## src/rtl/toggle_hs_pkg.sv

```systemverilog
// Shared types and default constants for the toggle-handshake responder.
package toggle_hs_pkg;

  localparam int DEF_DATA_W = 8;
  localparam int DEF_DEPTH  = 4;
  localparam int XFER_CNT_W = 16;

  typedef enum logic {
    IDLE       = 1'b0,
    WAIT_SPACE = 1'b1
  } state_e;

endpackage

```

## src/rtl/toggle_hs_responder_if.sv

```systemverilog
// Bus bundle between the initiator/consumer side and the responder.
interface toggle_hs_responder_if
  import toggle_hs_pkg::*;
#(
  parameter int DATA_W = DEF_DATA_W,
  parameter int DEPTH  = DEF_DEPTH
);

  logic                      req_tgl;
  logic [DATA_W-1:0]         req_data;
  logic                      ack_tgl;
  logic                      out_valid;
  logic [DATA_W-1:0]         out_data;
  logic                      out_ready;
  logic [XFER_CNT_W-1:0]     xfer_cnt;
  logic [$clog2(DEPTH):0]    fifo_level;

  // Initiator and consumer side of the bus.
  modport master (
    output req_tgl, req_data, out_ready,
    input  ack_tgl, out_valid, out_data, xfer_cnt, fifo_level
  );

  // Responder side of the bus.
  modport slave (
    input  req_tgl, req_data, out_ready,
    output ack_tgl, out_valid, out_data, xfer_cnt, fifo_level
  );

endinterface

```

## src/rtl/hs_fifo.sv

```systemverilog
// Show-ahead FIFO with power-of-two depth; pointers wrap naturally.
module hs_fifo
  import toggle_hs_pkg::*;
#(
  parameter int DATA_W = DEF_DATA_W,
  parameter int DEPTH  = DEF_DEPTH
) (
  input  logic                     clk,
  input  logic                     reset,
  input  logic                     push,
  input  logic                     pop,
  input  logic [DATA_W-1:0]        wdata,
  output logic [DATA_W-1:0]        rdata,
  output logic                     full,
  output logic                     empty,
  output logic [$clog2(DEPTH):0]   level
);

  localparam int PTR_W = $clog2(DEPTH);
  localparam int LVL_W = PTR_W + 1;

  logic [DATA_W-1:0] mem_q [DEPTH];
  logic [PTR_W-1:0]  wr_ptr_q, wr_ptr_d;
  logic [PTR_W-1:0]  rd_ptr_q, rd_ptr_d;
  logic [LVL_W-1:0]  level_q, level_d;
  logic              do_push, do_pop;

  assign full  = (level_q == LVL_W'(DEPTH));
  assign empty = (level_q == '0);
  assign level = level_q;
  assign rdata = mem_q[rd_ptr_q];

  // Qualify requests: pop never underflows, push into a full FIFO only alongside a pop.
  always_comb begin
    do_pop   = pop & ~empty;
    do_push  = push & (~full | do_pop);
    wr_ptr_d = wr_ptr_q;
    rd_ptr_d = rd_ptr_q;
    level_d  = level_q;
    if (do_push) wr_ptr_d = wr_ptr_q + 1'b1;
    if (do_pop)  rd_ptr_d = rd_ptr_q + 1'b1;
    case ({do_push, do_pop})
      2'b10:   level_d = level_q + 1'b1;
      2'b01:   level_d = level_q - 1'b1;
      default: level_d = level_q;
    endcase
  end

  // Pointer and occupancy registers.
  always_ff @(posedge clk or posedge reset) begin
    if (reset) begin
      wr_ptr_q <= '0;
      rd_ptr_q <= '0;
      level_q  <= '0;
    end else begin
      wr_ptr_q <= wr_ptr_d;
      rd_ptr_q <= rd_ptr_d;
      level_q  <= level_d;
    end
  end

  // Storage array; contents need no reset since occupancy gates visibility.
  always_ff @(posedge clk) begin
    if (do_push) mem_q[wr_ptr_q] <= wdata;
  end

endmodule

```

## src/rtl/toggle_hs_responder.sv

```systemverilog
// Toggle-handshake responder: synchronises req_tgl, acknowledges each level
// change by toggling ack_tgl, and queues the offered word into an output FIFO.
module toggle_hs_responder
  import toggle_hs_pkg::*;
#(
  parameter int DATA_W = DEF_DATA_W,
  parameter int DEPTH  = DEF_DEPTH
) (
  input  logic                   clk,
  input  logic                   reset,
  toggle_hs_responder_if.slave   bus
);

  logic                   sync1_q, sync1_d;
  logic                   sync2_q, sync2_d;
  logic                   req_seen_q, req_seen_d;
  logic                   ack_q, ack_d;
  logic [XFER_CNT_W-1:0]  xfer_cnt_q, xfer_cnt_d;
  state_e                 state_q, state_d;

  logic                   pending, push_ok, accept, pop;
  logic                   fifo_full, fifo_empty;
  logic [DATA_W-1:0]      fifo_rdata;
  logic [$clog2(DEPTH):0] fifo_level;

  hs_fifo #(.DATA_W(DATA_W), .DEPTH(DEPTH)) u_fifo (
    .clk   (clk),
    .reset (reset),
    .push  (accept),
    .pop   (pop),
    .wdata (bus.req_data),
    .rdata (fifo_rdata),
    .full  (fifo_full),
    .empty (fifo_empty),
    .level (fifo_level)
  );

  assign bus.ack_tgl    = ack_q;
  assign bus.out_valid  = ~fifo_empty;
  assign bus.out_data   = fifo_rdata;
  assign bus.xfer_cnt   = xfer_cnt_q;
  assign bus.fifo_level = fifo_level;

  // Next-state and handshake decisions; a full FIFO still accepts when a pop frees a slot on the same edge.
  always_comb begin
    sync1_d    = bus.req_tgl;
    sync2_d    = sync1_q;
    pop        = ~fifo_empty & bus.out_ready;
    pending    = sync2_q ^ req_seen_q;
    push_ok    = ~fifo_full | pop;
    accept     = pending & push_ok;
    state_d    = state_q;
    req_seen_d = req_seen_q;
    ack_d      = ack_q;
    xfer_cnt_d = xfer_cnt_q;
    case (state_q)
      IDLE:       if (pending && !push_ok) state_d = WAIT_SPACE;
      WAIT_SPACE: if (push_ok)             state_d = IDLE;
      default:                             state_d = IDLE;
    endcase
    if (accept) begin
      req_seen_d = sync2_q;
      ack_d      = ~ack_q;
      xfer_cnt_d = xfer_cnt_q + 1'b1;
    end
  end

  // Synchroniser, handshake bookkeeping and FSM state.
  always_ff @(posedge clk or posedge reset) begin
    if (reset) begin
      sync1_q    <= 1'b0;
      sync2_q    <= 1'b0;
      req_seen_q <= 1'b0;
      ack_q      <= 1'b0;
      xfer_cnt_q <= '0;
      state_q    <= IDLE;
    end else begin
      sync1_q    <= sync1_d;
      sync2_q    <= sync2_d;
      req_seen_q <= req_seen_d;
      ack_q      <= ack_d;
      xfer_cnt_q <= xfer_cnt_d;
      state_q    <= state_d;
    end
  end

endmodule

```

## src/flat_wrapper.sv

```systemverilog
// flat-port wrapper written by rule: the top's interface ports become plain ports
module toggle_hs_responder_flat import toggle_hs_pkg::*;
#(
  parameter int DATA_W = DEF_DATA_W,
  parameter int DEPTH  = DEF_DEPTH
)
  (clk, reset, bus_req_tgl, bus_req_data, bus_out_ready, bus_ack_tgl, bus_out_valid, bus_out_data, bus_xfer_cnt, bus_fifo_level);
  toggle_hs_responder_if #(.DATA_W(DATA_W), .DEPTH(DEPTH)) bus_i ();
  input  logic clk;
  input  logic reset;
  input wire logic [$bits(bus_i.req_tgl)-1:0] bus_req_tgl;
  input wire logic [$bits(bus_i.req_data)-1:0] bus_req_data;
  input wire logic [$bits(bus_i.out_ready)-1:0] bus_out_ready;
  output wire logic [$bits(bus_i.ack_tgl)-1:0] bus_ack_tgl;
  output wire logic [$bits(bus_i.out_valid)-1:0] bus_out_valid;
  output wire logic [$bits(bus_i.out_data)-1:0] bus_out_data;
  output wire logic [$bits(bus_i.xfer_cnt)-1:0] bus_xfer_cnt;
  output wire logic [$bits(bus_i.fifo_level)-1:0] bus_fifo_level;
  assign bus_i.req_tgl = bus_req_tgl;
  assign bus_i.req_data = bus_req_data;
  assign bus_i.out_ready = bus_out_ready;
  assign bus_ack_tgl = bus_i.ack_tgl;
  assign bus_out_valid = bus_i.out_valid;
  assign bus_out_data = bus_i.out_data;
  assign bus_xfer_cnt = bus_i.xfer_cnt;
  assign bus_fifo_level = bus_i.fifo_level;
  toggle_hs_responder #(.DATA_W(DATA_W), .DEPTH(DEPTH)) u_core (.clk(clk), .reset(reset), .bus(bus_i));
endmodule
```

## config.mk

```make
export PLATFORM = asap7
export DESIGN_NAME = toggle_hs_responder_flat
export DESIGN_NICKNAME = d
export VERILOG_FILES = /design/src/rtl/toggle_hs_pkg.sv /design/src/rtl/toggle_hs_responder_if.sv /design/src/rtl/hs_fifo.sv /design/src/rtl/toggle_hs_responder.sv /design/src/flat_wrapper.sv
export SDC_FILE = /design/constraint.sdc
export NUM_CORES = 1
export LEC_CHECK = 0
export BUFFER_PORTS_ARGS = -buffer_cell BUFx2_ASAP7_75t_R
export CAP_MARGIN = 10
export CORE_MARGIN = 1.5
export CORE_UTILIZATION = 50
export CORNER = BC
export CTS_BUF_LIST = BUFx8_ASAP7_75t_R
export DETAILED_ROUTE_END_ITERATION = 8
export GPL_TIMING_DRIVEN = 0
export PLACE_DENSITY = 0.7
export SYNTH_ARGS = -nofsm -noshare
export SYNTH_HDL_FRONTEND = slang
export SYNTH_HIERARCHICAL = 1
export SYNTH_MINIMUM_KEEP_SIZE = 0
export SYNTH_SLANG_ARGS = --single-unit
```

## constraint.sdc

```tcl
# times in ps, capacitances in fF
create_clock -name clk -period 320 [get_ports clk]
set_input_delay 64 -clock clk [delete_from_list [all_inputs] [get_ports clk]]
set_output_delay 64 -clock clk [all_outputs]
set_load 2 [all_outputs]
```

==> flow_metrics.env, run 1 <==
export IMPL_status="complete, no violations"
export IMPL_crit_buf_inv=3
export IMPL_area_growth_synth_to_final_pct=18.58
export IMPL_min_path_cells=1
export IMPL_post_cts_setup_buffers=0
export IMPL_worstPathMaxFanout=10
export IMPL_io_pins=41
export IMPL_hpwl_um=558.6
export IMPL_ys_seq_elements=59
export IMPL_clk_pin_slew_ps=11
export IMPL_numCtsBuffers=9
export IMPL_relSlewSlack=0.6141
export IMPL_cts_buffer_depth=2
export IMPL_finalCriticalPeriod_ps=267.0
export IMPL_synth_seq_area_share=0.4568
export IMPL_holdBufCountCts=0
export IMPL_grt_max_degree=21
export IMPL_drtAntennaViolNets=0
export IMPL_ys_top_cells_by_area="DFFASRHQNx1 (24%), DFFHQNx1 (22%), NAND2x1 (7.1%), OA21x2 (6.7%), XNOR2x2 (5.6%)"
export IMPL_finalHoldViolCount=0
export IMPL_num_vias=2885
export IMPL_fmax_mhz=3745
export IMPL_cp_arrival_ps=203
export IMPL_synth_cell_types=33
export IMPL_cts_repair_resized=0
export IMPL_holdPathEnd="u_core/sync1_q"
export IMPL_synth_top_area_frac=0.2389
export IMPL_holdWs_ps=23.59
export IMPL_cp_slowest_cell="DFFASRHQNx1"
export IMPL_routed_wl_um=788
export IMPL_rsz0062_at_grt="no"
export IMPL_gp_congestion=0.5452
export IMPL_tritoncts="done"
export IMPL_postSynthCellCount=309
export IMPL_drv_slew=0
export IMPL_fin_cells=455
export IMPL_cts_root_buf="BUFx8"
export IMPL_p_leak_nw=29.33
export IMPL_r2r_start="u_core/u_fifo/level[1]"
export IMPL_synthArstFlopShare=0.4576
export IMPL_max_cap_viol_count=0
export IMPL_fin_crit_sh=0.8344
export IMPL_grt_pass1_vias=2680
export IMPL_critPathMaxStageDelay_ps=38
export IMPL_dpl_cell_area_sq_um=48.77
export IMPL_cp_required_ps=256
export IMPL_grt_pass1_wl_um=1287
export IMPL_synth_area_sq_um=42.84
export IMPL_rr_endpoint="u_core/u_fifo/mem_q[0][5]"
export IMPL_tns_ps=0
export IMPL_setup_viol=0
export IMPL_first_iter_violations=57
export IMPL_synth_top_area_cell="DFFASRHQNx1"
export IMPL_viasPerCell=6.341
export IMPL_critPathTopFamily="buffers and inverters"
export IMPL_crit_path_end_kind="output port"
export IMPL_post_route_util=0.6174
export IMPL_finalClockSkew_ps=1.921
export IMPL_drive_gt1_frac=0.3856
export IMPL_path_common_cell="BUFx2"
export IMPL_start_util=0.5206
export IMPL_min_delay_start="bus_req_tgl"
export IMPL_synthTopCellsByCount="INVx1 (45), NAND2x1 (35), DFFHQNx1 (32), OA21x2 (28), DFFASRHQNx1 (27)"
export IMPL_yosys_warnings=34
export IMPL_rr_worst_depth=11
export IMPL_tightest_slew_ps=123.5
export IMPL_layout_setup_ws_ps=53.00
export IMPL_gr_total_overflow=0
export IMPL_cts_sinks=59
export IMPL_synthFlopType="DFFHQNx1"
export IMPL_p_total_mw=1.712
export IMPL_min_path_type="in2reg"
export IMPL_critPathKind="reg2out"
export IMPL_yosysMostFrequentCell="INVx1"
export IMPL_n_antenna_cell=0
export IMPL_wl_per_cell_um=1.732
export IMPL_power_density_mw_per_mm2=33690
export IMPL_place_ws_ps=53.53
export IMPL_dp_cells=440
export IMPL_io_buffers=40
export IMPL_startpoint_type="register"
export IMPL_clk_latency_ps=39
export IMPL_die_h_um=12.26
export IMPL_r2r_slack_ps=55
export IMPL_drc_errors=0
export IMPL_core_area_sq_um=82.27
export IMPL_max_vdd_ir_drop_uv=7261
export IMPL_die_w_um=12.26
export IMPL_crit_chain="BUFx2 -> BUFx2 -> NAND2x1 -> OA211x2 -> AO21x1 -> BUFx2"
export IMPL_nets=397
export IMPL_htreeDepth=3
export IMPL_syn_avg_cell_area_sq_um=0.1386
export IMPL_fp_row_count=33
export IMPL_grt_total_usage=0.06723
export IMPL_dr_pass1_iters=2
export IMPL_die_area_sq_um=150.2
export IMPL_finalInstanceArea_sq_um=50.80
cell type report:
cell class	count	area (sq um)
fill	492	31.48
sequential	59	19.57
multi-input combinational	184	19.27
timing repair buffer	40	2.916
inverter	47	2.085
tap	66	1.925
buffer	17	1.823
clock buffer	10	1.750
tie	27	1.181
clock inverter	5	0.2770
power by group:
part / internal, mW / leakage (nW) / switching [mW] / total, mW
Combinational: 0.462 / 19.6 / 0.411 / 0.872
Sequential: 0.503 / 8.08 / 0.0873 / 0.590
Clock: 0.145 / 1.67 / 0.104 / 0.249
worst max path at each step:
stage / from / end / slack, ps / cells past startpoint
after CTS: u_core/u_fifo/rd_ptr_q[0] / bus_out_data[6] / 54 / 6
after detailed placement: u_core/u_fifo/level[1] / u_core/u_fifo/mem_q[0][6] / 54 / 11
after global routing: u_core/u_fifo/level[0] / u_core/u_fifo/mem_q[0][5] / 46 / 11
after floorplan: u_core/u_fifo/level[2] / u_core/u_fifo/mem_q[0][5] / 71 / 11
final: u_core/u_fifo/rd_ptr_q[0] / bus_out_data[6] / 53 / 6
after global placement: u_core/u_fifo/level[1] / u_core/u_fifo/mem_q[0][6] / 54 / 11
placed cells by master, fill, tap and decap left out, drive strengths merged, types with 10 or more instances in the layout:
cell type,count
NAND2,37
AND3,21
OA211,10
OR3,11
OA21,28
BUF,67
DFFHQN,32
INV,52
DFFASRHQN,27
AO21,26
XNOR2,21
TIEHI,27
flip-flops by register name, summed over array words and instances (netlist names):
register	cells
u_core/sync1_q	1
u_core/u_fifo/rd_ptr_q	2
u_core/sync2_q	1
u_core/u_fifo/level	3
u_core/u_fifo/mem_q	32
u_core/bus.ack_tgl	1
u_core/bus.xfer_cnt	16
u_core/req_seen_q	1
u_core/u_fifo/wr_ptr_q	2
layer usage:
layer	track usage	share of wire	routed length, um
M2	0.1507	0.40	313
M3	0.1296	0.48	378
M4	0.01702	0.076	60
M5	0.03122	0.046	36
M6	0	0	0
M7	0	0	0
kinds of logic after synthesis:
group | synth area share
buffers and inverters | 0.09122
AND/OR/NAND/NOR | 0.2001
flip-flops | 0.4568
XOR/XNOR | 0.08067
other | 0.002042
AO/OA/AOI/OAI | 0.1692
(Power assumes the default switching activity.)
==> run 2, diff against run 1 <==
--- a/config.mk
+++ b/config.mk
@@ -5,6 +5,7 @@
 export SDC_FILE = /design/constraint.sdc
 export NUM_CORES = 1
 export LEC_CHECK = 0
+export ABC_AREA = 1
 export BUFFER_PORTS_ARGS = -buffer_cell BUFx2_ASAP7_75t_R
 export CAP_MARGIN = 10
 export CORE_MARGIN = 1.5
@@ -13,7 +14,7 @@
 export CTS_BUF_LIST = BUFx8_ASAP7_75t_R
 export DETAILED_ROUTE_END_ITERATION = 8
 export GPL_TIMING_DRIVEN = 0
-export PLACE_DENSITY = 0.7
+export PLACE_DENSITY = 0.73
 export SYNTH_ARGS = -nofsm -noshare
 export SYNTH_HDL_FRONTEND = slang
 export SYNTH_HIERARCHICAL = 1
==> constraint.sdc (replaced) <==
# times in ps, capacitances in fF
create_clock -name clk -period 220 [get_ports clk]
set_input_delay 44 -clock clk [delete_from_list [all_inputs] [get_ports clk]]
set_output_delay 44 -clock clk [all_outputs]
set_load 2 [all_outputs]
==> run 2 against run 1 <==
The run now ends with setup timing unresolved. Clock skew rose by 0.94 ps. First-iteration DRC count fell by 11%. Synthesized area rose by 1.2%. Utilization rose by 3.7 points. Sequential share of layout area fell by 3.5 points. Global-route usage rose by 0.16 points. Synthesized cell count rose by 0.32%. Critical path type unchanged.
==> flow_metrics.env, run 2 <==
export IMPL_endpoint="bus_out_data[7]"
export IMPL_synth_seq_area_share=0.4512
export IMPL_start_util=0.5085
export IMPL_ys_top_cells_by_area="DFFASRHQNx1 (24%), DFFHQNx1 (22%), NAND2x1 (12%), OA21x2 (7.8%), AO21x1 (7.3%)"
export IMPL_finalClockSkew_ps=2.865
export IMPL_worstPathMaxFanout=6
export IMPL_numCtsBuffers=9
export IMPL_area_growth_synth_to_final_pct=28.75
export IMPL_finalCriticalPeriod_ps=225.5
export IMPL_r2r_start="u_core/u_fifo/level[1]"
export IMPL_tritoncts="done"
export IMPL_rr_worst_depth=12
export IMPL_setup_viol=27
export IMPL_synth_area_sq_um=43.36
export IMPL_cts_sinks=59
export IMPL_layout_setup_ws_ps=-5.512
export IMPL_gp_congestion=0.5435
export IMPL_power_density_mw_per_mm2=48790
export IMPL_fmax_mhz=4434
export IMPL_drc_errors=0
export IMPL_io_pins=41
export IMPL_nets=429
export IMPL_first_iter_violations=51
export IMPL_finalHoldViolCount=0
export IMPL_layout_common_cells="NAND2x1 (47), BUFx2 (38), AO21x1 (36)"
export IMPL_critPathKind="reg2out"
export IMPL_rr_endpoint="u_core/u_fifo/mem_q[2][0]"
export IMPL_place_ws_ps=-72.99
export IMPL_die_w_um=12.31
export IMPL_fp_row_count=34
export IMPL_ys_seq_elements=59
export IMPL_pwr_share_clk=0.137
export IMPL_wl_per_cell_um=1.684
export IMPL_postSynthCellCount=310
export IMPL_cp_required_ps=176
export IMPL_routed_wl_um=825
export IMPL_startpoint_type="register"
export IMPL_relSlewSlack=0.6168
export IMPL_layout_commonest_cell="NAND2x1"
export IMPL_min_path_cells=1
export IMPL_synth_cell_types=24
export IMPL_r2r_slack_ps=-3
export IMPL_max_cap_viol_count=0
export IMPL_grt_max_degree=21
export IMPL_crit_path_end_kind="output port"
export IMPL_grt_pass1_wl_um=1344
export IMPL_synth_top_area_frac=0.2360
export IMPL_fin_crit_sh=1.025
export IMPL_core_area_sq_um=85.26
export IMPL_num_vias=2952
export IMPL_p_switching_mw=1.018
export IMPL_regMostFlops="u_core/u_fifo/mem_q"
export IMPL_synthArstFlopShare=0.4576
export IMPL_clk_latency_ps=40
export IMPL_finalInstanceArea_sq_um=55.83
export IMPL_min_path_type="in2reg"
export IMPL_cts_buffer_depth=2
export IMPL_synth_top_area_cell="DFFASRHQNx1"
export IMPL_drive_gt1_frac=0.4265
export IMPL_die_h_um=12.31
export IMPL_yosys_warnings=34
export IMPL_swShare=0.3736
export IMPL_p_leak_nw=33.73
export IMPL_dr_pass1_iters=3
export IMPL_synthTopCellsByCount="NAND2x1 (59), AO21x1 (36), INVx1 (34), OA21x2 (33), DFFHQNx1 (32)"
export IMPL_holdBufCountCts=0
export IMPL_violations="setup timing"
export IMPL_largest_reg_flops=32
export IMPL_max_vdd_ir_drop_uv=11630
export IMPL_rsz0062_at_grt="yes"
export IMPL_n_antenna_cell=0
export IMPL_io_buffers=40
export IMPL_pwr_share_seq=0.303
export IMPL_clk_pin_slew_ps=11
export IMPL_fillers=458
export IMPL_dpl_cell_area_sq_um=49.46
export IMPL_cp_arrival_ps=182
export IMPL_yosysMostFrequentCell="NAND2x1"
export IMPL_syn_avg_cell_area_sq_um=0.1399
export IMPL_drtAntennaViolNets=0
export IMPL_synthFlopType="DFFHQNx1"
export IMPL_viasPerCell=6.024
export IMPL_intPower_mw=1.706
export IMPL_gr_total_overflow=0
export IMPL_cts_root_buf="BUFx8"
export IMPL_htreeDepth=3
export IMPL_grt_total_usage=0.06878
export IMPL_hpwl_um=545.4
export IMPL_grt_pass1_vias=2876
export IMPL_drv_slew=0
export IMPL_worstSetupStartpoint="u_core/u_fifo/rd_ptr_q[1]"
export IMPL_die_area_sq_um=151.6
export IMPL_p_comb_frac=0.559
export IMPL_status="complete, but fails checks"
export IMPL_tightest_slew_ps=122.6
==> run 2: worst min-delay path by stage <==
stage | start | end | slack (ps)
2_1_floorplan | u_core/sync1_q | u_core/sync2_q | 31
3_3_place_gp | u_core/sync1_q | u_core/sync2_q | 32
3_5_place_dp | u_core/sync1_q | u_core/sync2_q | 31
4_1_cts | bus_req_tgl | u_core/sync1_q | 4
5_1_grt | bus_req_tgl | u_core/sync1_q | 3
6_report | bus_req_tgl | u_core/sync1_q | 3
==> run 2: layout make-up <==
type	instances	area [sq um]	area share
plain buffers	8	1.021	0.01828
clock buffers	9	1.575	0.02821
clock inverters	7	0.5249	0.009402
inverters	35	1.691	0.03030
multi-input cells	206	22.02	0.3944
flip-flops and latches	59	19.57	0.3505
well taps	68	1.983	0.03552
tie cells	27	1.181	0.02115
repair buffers	71	6.269	0.1123
==> run 2: stage by stage <==
stage / setup TNS, ps / hold WS (ps) / power, mW / utilization / instances
final: -65.45 / 3.327 / 2.724 / 0.6548 / 490
after global routing: -269.1 / 2.527 / 2.808 / 0.6548 / 490
after CTS: -75.01 / 3.515 / 2.677 / 0.6462 / 489
after detailed placement: -2171 / 31.42 / 2.066 / 0.5800 / 443
after global placement: -2085 / 31.60 / 2.055 / 0.5800 / 443
after floorplan: -1233 / 30.83 / 1.861 / - / 335
==> run 2: layer usage <==
metal,share of wire,routed length [um],vias to the layer above,GRT usage
M7,0,0,-,0
M6,0,0,0,0
M5,0.038,31,0,0.02575
M4,0.069,57,33,0.01922
M3,0.47,387,129,0.1319
M2,0.42,349,1630,0.1595
M1,-,-,1160,-
==> run 2: critical path, stage by stage, from the launching register on <==
cell and delay [ps]:
DFFASRHQNx1 49, BUFx3 21, BUFx6f 14, AO21x1 17, AO21x1 18, NAND2x1 8
BUFx3 14
==> run 2: what timing repair did <==
action | 4_1_cts | 5_1_grt
gates cloned | 4 | 0
endpoints found under the setup margin | 45 | 43
pin swaps | 20 | 12
resized for setup | 22 | 11
setup buffers | 26 | 1
==> run 2: logic make-up after synthesis <==
kind of cell | count (synthesis) | synth area share
and+or+nand+nor | 111 | 0.2492
AOI/OAI and AO/OA | 77 | 0.1725
DFF | 59 | 0.4512
buffers and inverters | 43 | 0.05783
xor gates and xnor gates | 18 | 0.06725
other | 2 | 0.002017
==> run 2: power by group through the flow <==
stage	logic (mW)	registers [mW]	clock network, mW
after CTS	1.49	0.813	0.375
final	1.52	0.826	0.374
after global routing	1.58	0.836	0.388
after global placement	1.22	0.830	0
after detailed placement	1.24	0.831	0
after floorplan	1.04	0.817	0
==> run 3, diff against run 2 <==
--- a/config.mk
+++ b/config.mk
@@ -8,6 +8,7 @@
 export ABC_AREA = 1
 export BUFFER_PORTS_ARGS = -buffer_cell BUFx2_ASAP7_75t_R
 export CAP_MARGIN = 10
+export CORE_ASPECT_RATIO = 1.2
 export CORE_MARGIN = 1.5
 export CORE_UTILIZATION = 50
 export CORNER = BC
==> run 3 against run 2 <==
Largest power group unchanged. Register-to-register slack gained 3 ps. Cell count grew 1.4%. The flow still finishes with violations (setup timing). Sequential share of layout area shrank 0.19 points. Final area grew 0.55%. Worst setup slack gained 2.6 ps. Total power shrank 0.38%. Non-clock buffer count grew 1. Worst hold slack gained 0.48 ps.
==> flow_metrics.env, run 3 (synthesis results as in run 2) <==
export IMPL_cts_root_buf="BUFx8"
export IMPL_max_cap_viol_count=0
export IMPL_grt_total_usage=0.06738
export IMPL_num_vias=2858
export IMPL_crit_buf_inv=3
export IMPL_finalClockSkew_ps=1.854
export IMPL_layout_commonest_cell="NAND2x1"
export IMPL_p_leak_nw=34.05
export IMPL_hpwl_um=550.7
export IMPL_crit_path_end_kind="output port"
export IMPL_violations="setup timing"
export IMPL_start_util=0.5120
export IMPL_critPathMaxStageDelay_ps=48
export IMPL_fp_row_count=37
export IMPL_io_buffers=40
export IMPL_place_ws_ps=-71.40
export IMPL_die_area_sq_um=151.8
export IMPL_first_iter_violations=44
export IMPL_power_density_mw_per_mm2=48340
export IMPL_grt_max_degree=21
export IMPL_n_antenna_cell=0
export IMPL_finalCriticalPeriod_ps=222.9
export IMPL_grt_pass1_vias=2783
export IMPL_cp_required_ps=176
export IMPL_post_route_util=0.6628
export IMPL_nets=430
export IMPL_routed_wl_um=819
export IMPL_r2r_slack_ps=-0.7
export IMPL_setup_viol=9
export IMPL_viasPerCell=5.751
export IMPL_dp_cells=449
export IMPL_tns_ps=-13.82
export IMPL_layout_setup_ws_ps=-2.891
export IMPL_crit_chain="BUFx3 -> BUFx6f -> AO21x1 -> AO21x1 -> NAND2x1 -> BUFx3"
export IMPL_regMostFlops="u_core/u_fifo/mem_q"
export IMPL_fmax_mhz=4486
export IMPL_numCtsBuffers=9
export IMPL_finalHoldViolCount=0
export IMPL_clk_latency_ps=39
export IMPL_critPathTopFamily="buffers and inverters"
export IMPL_core_area_sq_um=84.70
export IMPL_worstPathMaxFanout=7
export IMPL_area_growth_synth_to_final_pct=29.46
export IMPL_wl_m3_um=445
export IMPL_critPathKind="reg2out"
export IMPL_wl_m4_um=47
export IMPL_cts_sinks=59
export IMPL_tightest_slew_ps=127.6
export IMPL_cts_buffer_depth=2
export IMPL_die_h_um=13.20
export IMPL_htreeDepth=3
export IMPL_p_total_mw=2.714
export IMPL_tritoncts="done"
export IMPL_drv_slew=0
export IMPL_dr_pass1_iters=2
export IMPL_io_pins=41
export IMPL_gr_total_overflow=0
export IMPL_min_path_type="in2reg"
export IMPL_max_vdd_ir_drop_uv=10990
export IMPL_rsz0062_at_grt="yes"
export IMPL_status="complete, but fails checks"
export IMPL_fin_crit_sh=1.013
export IMPL_clk_pin_slew_ps=11
export IMPL_largest_reg_flops=32
export IMPL_cp_slowest_cell="DFFASRHQNx1"
export IMPL_gp_congestion=0.5252
export IMPL_die_w_um=11.50
export IMPL_layout_common_cells="NAND2x1 (44), BUFx2 (36), AO21x1 (36)"
export IMPL_grt_pass1_wl_um=1308
export IMPL_wl_per_cell_um=1.648
export IMPL_startpoint_type="register"
export IMPL_wl_m2_um=299
export IMPL_drc_errors=0
export IMPL_drtAntennaViolNets=0
export IMPL_fin_cells=497
export IMPL_drive_gt1_frac=0.4279
export IMPL_relSlewSlack=0.6012
export IMPL_cp_arrival_ps=179
[run 3: layer usage]
metal | GRT usage | part of all wire
M3 | 0.1481 | 0.54
M4 | 0.01741 | 0.057
M7 | 0 | 0
M6 | 0 | 0
M2 | 0.1318 | 0.37
M5 | 0.02943 | 0.032
[run 3: cell type report]
| cell class | instances | area [sq um] |
|---|---|---|
| Inverter | 35 | 1.691 |
| Clock buffer | 10 | 1.750 |
| Multi-Input combinational cell | 206 | 22.13 |
| Timing Repair Buffer | 72 | 6.328 |
| Tap cell | 74 | 2.158 |
| Fill cell | 474 | 28.56 |
| Sequential cell | 59 | 19.57 |
| Clock inverter | 6 | 0.3353 |
| Tie cell | 27 | 1.181 |
| Buffer | 8 | 0.9914 |
[run 3: stage by stage]
step	hold slack, ps	cell area, sq um
after floorplan	30.83	44.56
after global placement	33.80	49.63
after detailed placement	34.39	49.63
after CTS	2.988	54.94
after global routing	1.903	56.13
final	3.802	56.13
[run 3: worst register-to-register path, stage delays in order (launching register included)]
cell and delay, ps:
DFFASRHQNx1 48, NAND2x2 21, NOR2x2 11, OAI21x1 15
NAND2x2 14, INVx8 8, INVx3 5, AOI21x1 12
BUFx3 19, NAND2x1 10, AND2x2 21, XOR2x2 25
[run 3: worst paths after layout]
path	startpoint	endpoint	cells past startpoint
max	u_core/u_fifo/rd_ptr_q[1]	bus_out_data[4]	6
min	bus_req_tgl	u_core/sync1_q	1
max reg2reg	u_core/u_fifo/level[1]	u_core/u_fifo/level[0]	11
min reg2reg	u_core/sync1_q	u_core/sync2_q	1
max in group asynchronous	reset	u_core/bus.xfer_cnt[13]	2
min in group asynchronous	reset	u_core/u_fifo/wr_ptr_q[0]	2
[run 3: report_power, final]
group | total [mW] | switching, mW | internal (mW)
Sequential | 0.831 | 0.153 | 0.678
Combinational | 1.51 | 0.693 | 0.821
Clock | 0.369 | 0.155 | 0.213
[run 3: timing repair]
item / 4_1_cts / 5_1_grt
cloned: 4 / 0
pin swaps: 16 / 8
resized for setup: 18 / 19
hold buffers: 0 / 0
setup buffers: 26 / 2
endpoints found under the setup margin: 45 / 40
